File: src/rtl/ch_elect_scan_if.sv
// Memory port bundle for the cluster-head election engine.
// The master drives address/strobe/write data; the slave returns read data.
interface ch_elect_scan_if #(
    parameter int unsigned DATA_WIDTH = 16,
    parameter int unsigned ADDR_WIDTH = 11
);
    logic [ADDR_WIDTH-1:0] address;
    logic                  wr_en;
    logic [DATA_WIDTH-1:0] data_out;
    logic [DATA_WIDTH-1:0] data_in;

    modport master (output address, output wr_en, output data_out, input data_in);
    modport slave  (input address, input wr_en, input data_out, output data_in);
endinterface

File: src/rtl/ch_elect_scan.sv
// Cluster-head election engine: reads own ID/metric plus a neighbour table, writes the decision word.
// Macro CH_ELECT_THRESH_EN enables the CH_THRESH metric-eligibility rule.
module ch_elect_scan #(
    parameter int unsigned           DATA_WIDTH  = 16,
    parameter int unsigned           ADDR_WIDTH  = 11,
    parameter int unsigned           ID_WIDTH    = 8,
    parameter int unsigned           MAX_NBR     = 16,
    parameter int unsigned           ADDR_MY_ID  = 0,
    parameter int unsigned           ADDR_MY_MET = 1,
    parameter int unsigned           ADDR_NCOUNT = 2,
    parameter int unsigned           ADDR_NTABLE = 3,
    parameter int unsigned           ADDR_RESULT = 2047,
    parameter logic [DATA_WIDTH-1:0] CH_THRESH   = 16'h0010
) (
    input  logic                clock,
    input  logic                rst,
    input  logic                en,
    ch_elect_scan_if.master     mem,
    output logic                is_ch,
    output logic                for_aggregation,
    output logic [ID_WIDTH-1:0] ch_id,
    output logic                nbr_ovf,
    output logic                busy,
    output logic                done
);
    localparam int unsigned NW = $clog2(MAX_NBR + 1);
    localparam int unsigned CW = NW + 1;

    typedef enum logic [2:0] {IDLE, HDR, SCAN, WRITE, DONE} state_t;

    state_t                state_q;
    logic [1:0]            step_q;
    logic [NW-1:0]         n_q;
    logic [CW-1:0]         rcv_q;
    logic                  ovf_q;
    logic                  own_elig_q;
    logic                  best_vld_q;
    logic [ID_WIDTH-1:0]   own_id_q;
    logic [ID_WIDTH-1:0]   best_id_q;
    logic [ID_WIDTH-1:0]   cand_id_q;
    logic [DATA_WIDTH-1:0] best_met_q;

    logic                  elig_c;
    logic                  replace_c;
    logic                  ovf_c;
    logic                  win_own_c;
    logic [NW-1:0]         n_c;
    logic [ID_WIDTH-1:0]   win_id_c;
    logic [DATA_WIDTH-1:0] word_c;

`ifdef CH_ELECT_THRESH_EN
    assign elig_c = (mem.data_in >= CH_THRESH);
`else
    logic unused_thresh;
    assign unused_thresh = ^CH_THRESH;
    assign elig_c        = 1'b1;
`endif

    // Count clamp, candidate ranking and decision word
    always_comb begin
        ovf_c     = (mem.data_in > DATA_WIDTH'(MAX_NBR));
        n_c       = ovf_c ? NW'(MAX_NBR) : NW'(mem.data_in);
        replace_c = elig_c && (!best_vld_q || (mem.data_in > best_met_q) ||
                    ((mem.data_in == best_met_q) && (cand_id_q < best_id_q)));
        win_own_c = own_elig_q && best_vld_q && (best_id_q == own_id_q);
        win_id_c  = best_vld_q ? best_id_q : '1;
        word_c                 = '0;
        word_c[DATA_WIDTH-1]   = win_own_c;
        word_c[ID_WIDTH-1:0]   = win_id_c;
    end

    always_ff @(posedge clock) begin
        if (rst) begin
            state_q         <= IDLE;
            step_q          <= '0;
            n_q             <= '0;
            rcv_q           <= '0;
            ovf_q           <= 1'b0;
            own_elig_q      <= 1'b0;
            best_vld_q      <= 1'b0;
            own_id_q        <= '0;
            best_id_q       <= '0;
            cand_id_q       <= '0;
            best_met_q      <= '0;
            mem.address     <= '0;
            mem.wr_en       <= 1'b0;
            mem.data_out    <= '0;
            is_ch           <= 1'b0;
            for_aggregation <= 1'b0;
            ch_id           <= '0;
            nbr_ovf         <= 1'b0;
            busy            <= 1'b0;
            done            <= 1'b0;
        end else begin
            case (state_q)
                IDLE: begin
                    if (en) begin
                        state_q <= HDR;
                        step_q  <= '0;
                        busy    <= 1'b1;
                    end
                end
                // Header reads; each word is captured one cycle after its address
                HDR: begin
                    step_q <= step_q + 2'd1;
                    case (step_q)
                        2'd0: mem.address <= ADDR_WIDTH'(ADDR_MY_ID);
                        2'd1: begin
                            own_id_q    <= mem.data_in[ID_WIDTH-1:0];
                            best_id_q   <= mem.data_in[ID_WIDTH-1:0];
                            mem.address <= ADDR_WIDTH'(ADDR_MY_MET);
                        end
                        2'd2: begin
                            best_met_q  <= mem.data_in;
                            own_elig_q  <= elig_c;
                            best_vld_q  <= elig_c;
                            mem.address <= ADDR_WIDTH'(ADDR_NCOUNT);
                        end
                        default: begin
                            n_q         <= n_c;
                            ovf_q       <= ovf_c;
                            rcv_q       <= '0;
                            mem.address <= ADDR_WIDTH'(ADDR_NTABLE);
                            state_q     <= SCAN;
                        end
                    endcase
                end
                // Even words are IDs, odd words are metrics of the same entry
                SCAN: begin
                    if (rcv_q == {n_q, 1'b0}) begin
                        state_q      <= WRITE;
                        mem.wr_en    <= 1'b1;
                        mem.address  <= ADDR_WIDTH'(ADDR_RESULT);
                        mem.data_out <= word_c;
                    end else begin
                        rcv_q       <= rcv_q + CW'(1);
                        mem.address <= mem.address + ADDR_WIDTH'(1);
                        if (!rcv_q[0]) begin
                            cand_id_q <= mem.data_in[ID_WIDTH-1:0];
                        end else if (replace_c) begin
                            best_id_q  <= cand_id_q;
                            best_met_q <= mem.data_in;
                            best_vld_q <= 1'b1;
                        end
                    end
                end
                WRITE: begin
                    state_q         <= DONE;
                    mem.wr_en       <= 1'b0;
                    mem.address     <= '0;
                    mem.data_out    <= '0;
                    done            <= 1'b1;
                    is_ch           <= win_own_c;
                    ch_id           <= win_id_c;
                    for_aggregation <= win_own_c && (n_q != '0);
                    nbr_ovf         <= ovf_q;
                end
                DONE: begin
                    state_q <= IDLE;
                    done    <= 1'b0;
                    busy    <= 1'b0;
                end
                default: state_q <= IDLE;
            endcase
        end
    end
endmodule

File: src/flat_wrapper.sv
// flat-port wrapper written by rule: the top's interface ports become plain ports
module ch_elect_scan_flat 
#(
    parameter int unsigned           DATA_WIDTH  = 16,
    parameter int unsigned           ADDR_WIDTH  = 11,
    parameter int unsigned           ID_WIDTH    = 8,
    parameter int unsigned           MAX_NBR     = 16,
    parameter int unsigned           ADDR_MY_ID  = 0,
    parameter int unsigned           ADDR_MY_MET = 1,
    parameter int unsigned           ADDR_NCOUNT = 2,
    parameter int unsigned           ADDR_NTABLE = 3,
    parameter int unsigned           ADDR_RESULT = 2047,
    parameter logic [DATA_WIDTH-1:0] CH_THRESH   = 16'h0010
)
  (clock, rst, en, is_ch, for_aggregation, ch_id, nbr_ovf, busy, done, mem_address, mem_wr_en, mem_data_out, mem_data_in);
  ch_elect_scan_if #(.DATA_WIDTH(DATA_WIDTH), .ADDR_WIDTH(ADDR_WIDTH)) mem_i ();
  input  logic clock;
  input  logic rst;
  input  logic en;
  output logic is_ch;
  output logic for_aggregation;
  output logic [ID_WIDTH-1:0] ch_id;
  output logic nbr_ovf;
  output logic busy;
  output logic done;
  output wire logic [$bits(mem_i.address)-1:0] mem_address;
  output wire logic [$bits(mem_i.wr_en)-1:0] mem_wr_en;
  output wire logic [$bits(mem_i.data_out)-1:0] mem_data_out;
  input wire logic [$bits(mem_i.data_in)-1:0] mem_data_in;
  assign mem_address = mem_i.address;
  assign mem_wr_en = mem_i.wr_en;
  assign mem_data_out = mem_i.data_out;
  assign mem_i.data_in = mem_data_in;
  ch_elect_scan #(.DATA_WIDTH(DATA_WIDTH), .ADDR_WIDTH(ADDR_WIDTH), .ID_WIDTH(ID_WIDTH), .MAX_NBR(MAX_NBR), .ADDR_MY_ID(ADDR_MY_ID), .ADDR_MY_MET(ADDR_MY_MET), .ADDR_NCOUNT(ADDR_NCOUNT), .ADDR_NTABLE(ADDR_NTABLE), .ADDR_RESULT(ADDR_RESULT), .CH_THRESH(CH_THRESH)) u_core (.clock(clock), .rst(rst), .en(en), .mem(mem_i), .is_ch(is_ch), .for_aggregation(for_aggregation), .ch_id(ch_id), .nbr_ovf(nbr_ovf), .busy(busy), .done(done));
endmodule
File: config.mk
export PLATFORM = asap7
export DESIGN_NAME = ch_elect_scan_flat
export DESIGN_NICKNAME = d
export VERILOG_FILES = /design/src/rtl/ch_elect_scan_if.sv /design/src/rtl/ch_elect_scan.sv /design/src/flat_wrapper.sv
export SDC_FILE = /design/constraint.sdc
export NUM_CORES = 1
export LEC_CHECK = 0
export BUFFER_PORTS_ARGS = -buffer_cell BUFx2_ASAP7_75t_R
export CORE_UTILIZATION = 59
export CORNER = WC
export CTS_BUF_LIST = BUFx4_ASAP7_75t_R BUFx8_ASAP7_75t_R BUFx16f_ASAP7_75t_R
export CTS_CLUSTER_SIZE = 12
export DETAILED_ROUTE_END_ITERATION = 8
export GPL_ROUTABILITY_DRIVEN = 0
export PLACE_DENSITY_LB_ADDON = 0.05
export SYNTH_ARGS = -nofsm -noshare
export SYNTH_HDL_FRONTEND = slang
export SYNTH_SLANG_ARGS = --single-unit
File: constraint.sdc
# times in ps, capacitances in fF
create_clock -name clock -period 685 [get_ports clock]
set_input_delay 34.25 -clock clock [delete_from_list [all_inputs] [get_ports clock]]
set_output_delay 34.25 -clock clock [all_outputs]
set_load 0.5 [all_outputs]
==> run_results.csv <==
group,metric,value,unit
drt,drt-total-wl,1490,um
die,die_h,13.6,um
power,p_leak,1110,nW
global_route,grt_max_degree,38,
timing,fin_skew,6.55,ps
final_layout,nets,654,
worst_setup_path,cp-start-kind,"flop",
final_layout,syn2layout_area_growth,4.80,%
placement,placed_cells,692,
worst_setup_path,crit_arrival,710,ps
die,dieWidth,13.6,um
timing,fmax,1.60,GHz
yosys,syn_inst,617,
yosys,ys_ff_latch,93,
die,row_count,42,
global_route,grt_use_total,10.1,%
die,initial_core_util,60.7,%
final_layout,final_area,83.7,sq um
worst_setup_path,path_buf_inv,0,
worst_setup_path,worstPathCellList,"XOR2x1, AND5x2, AND5x2, AND4x1, OA21x2, OR4x1, AOI221x1",
timing,fin_crit_sh,91.4,%
die,floorplan.die_area,186,sq um
global_route,globalRouteOverflowTotal,0,
yosys,synth_area_leaders,"DFFHQNx1, OA211x2, BUFx2, AOI221x1, NOR2x1",
yosys,synth_cell_types,43,
worst_setup_path,path_delay_family,"simple AND/OR/NAND/NOR gates",
power,vdd.ir_drop.worst,0.00130,V
yosys,async_flop_share,0,%
final_layout,post_route_cells_drive_above_1_share,38.6,%
final_layout,diodes,0,
global_route,grt_pass1_wl,2360,um
outcome,outcome,"finished, final reports clean",
drt,ant_nets,0,
clock_tree,clockBufferDepth,2,
run,max_cap_viol_count,0,
timing,finalSetupViolCount,0,
timing,worstMarginPinSlew,264,ps
yosys,synth_top_cell_by_area,"DFFHQNx1",
yosys,synth_top_area_share,33.9,%
yosys,synth_top_flop_cell,"DFFHQNx1",
drt,route.detailed.wl_per_inst,2.05,um
timing,rsz0062_at_grt,"false",
drt,firstDrtPassIters,3,
yosys,netlist_area,79.9,sq um
timing,drv_slew,0,
yosys,synth.most_common_cell,"DFFHQNx1",
placement,dp_hpwl,1070,um
drt,vias,5348,
power,p_total,231,uW
clock_tree,cts_root_buf,"BUFx4",
yosys,ys_seq_area_share,33.9,%
die,io_pins,60,
worst_setup_path,cp_slowest_cell,"OR4x1",
yosys,synth_warnings,1,
clock_tree,insertion_delay,95,ps
global_route,first_global_vias,5001,
worst_setup_path,cp_common_cell,"AND5x2",
timing,hold_viol,0,
yosys,synth_common_cells,"DFFHQNx1, INVx1, BUFx2, OA211x2, NOR2x1",
timing,period_minus_slack,626,ps
worst_setup_path,critPathKind,"flop to flop",
power,power.density,2760,nW/um^2
drt,drt-vias-per-instance,7.39,
worst_setup_path,end_kind,"flop",
min_path,holdCritPathClass,"input pin to flop",
worst_setup_path,crit_required,768,ps
clock_tree,clkTransAtPathRegs,38,ps
worst_setup_path,crit_path_max_incr_delay,139,ps
timing,setup-tns-final,0,ps
yosys,avgSynthCellArea,0.129,sq um
drt,drc,0,
clock_tree,cts_tree,"built",
placement,placed_cell_area,80.8,sq um
clock_tree,cts_sinks,93,
placement,portBuffers,52,
final_layout,utilization,63.6,%
drt,drt_iter0_drc,116,
clock_tree,cts_buffers,9,
die,core,132,sq um
worst_setup_path,cp_max_fo,17,
timing,slew_headroom,17.4,%
clock_tree,htree_levels,3,
final_layout,final_cells,724,
layout make-up:
| type | count | area, sq um |
|---|---|---|
| tie cells | 7 | 0.306 |
| inverters | 68 | 3.02 |
| flip-flops and latches | 93 | 27.1 |
| repair buffers | 77 | 5.70 |
| multi-input cells | 379 | 43.4 |
| fillers | 730 | 47.9 |
| well taps | 84 | 2.45 |
| clock inverters | 1 | 0.0583 |
| clock buffers | 15 | 1.68 |
per-stage QoR:
stage | hold slack, ps | setup slack [ps]
5_1_grt | 0.444 | 33.7
3_5_place_dp | 89.4 | 63.5
3_3_place_gp | 86.9 | 74.6
2_1_floorplan | 52.9 | 176
6_report | 3.27 | 58.7
4_1_cts | 0.420 | 57.0
layer usage:
metal  part of all wire [%]  vias to the layer above  wire [um]  global-route usage (%)
M2                       40                     2936        600                    23.7
M1                        -                     2116          -                       -
M3                       49                      251        731                    20.0
M7                        0                        -          0                       0
M5                      2.9                        0         43                    3.31
M4                      7.5                       45        112                    2.06
M6                        0                        0          0                       0
power breakdown:
group / internal (mW) / switching (mW)
clock network: 0.0345 / 0.0394
logic: 0.0126 / 0.0122
registers: 0.129 / 0.00245
registers in the layout (all words and copies together) (netlist names), 2 cells and up:
signal	cells
u_core.step_q	2
u_core.n_q	5
u_core.best_met_q	16
u_core.mem.address	11
u_core.own_id_q	8
u_core.rcv_q	6
u_core.best_id_q	8
u_core.state_q	3
u_core.cand_id_q	8
u_core.mem.data_out	9
u_core.ch_id	8
cell usage in the layout, fill, tap and decap left out, types with 25 or more instances in the layout:
cell type and n:
DFFHQNx1 93, NAND2x1 33, AND2x2 25, BUFx2 75
OR3x1 25, OA211x2 45, INVx1 66, NOR2x1 39
AO21x1 35, OA21x2 26
worst register-to-register path, stage by stage (launching register included):
cell and delay (ps):
DFFHQNx1 113, XOR2x1 48, AND5x2 69, AND5x2 60, AND4x1 45, OA21x2 71, OR4x1 141, AOI221x1 67
logic make-up (layout without fill, tap and decap cells):
logic type	Yosys count	in the layout	share of synthesized area, %
compound gates	183	183	28.8
simple gates	165	165	19.3
xor+xnor	29	29	5.88
buf+inv	144	161	11.7
fa+ha+maj	2	2	0.328
other cells	1	7	0.0547
flops	93	93	33.9
worst paths after layout:
| check | from | endpoint | slack [ps] | depth (start not counted) |
|---|---|---|---|---|
| worst max register to register | u_core.best_met_q[15] | u_core.best_met_q[4] | 59 | 7 |
| worst max-delay path | u_core.best_met_q[15] | u_core.best_met_q[4] | 59 | 7 |
| worst min register to register | u_core.own_elig_q | u_core.own_elig_q | 88 | 1 |
| worst min-delay path | mem_data_in[3] | u_core.best_met_q[3] | 3 | 3 |
repair_timing:
item / 4_1_cts / 5_1_grt
hold buffers: 15 / 1
resized for setup: 0 / 0
setup buffers: 0 / 0
endpoints found under the hold margin: 29 / 1
(Power assumes the default switching activity.)
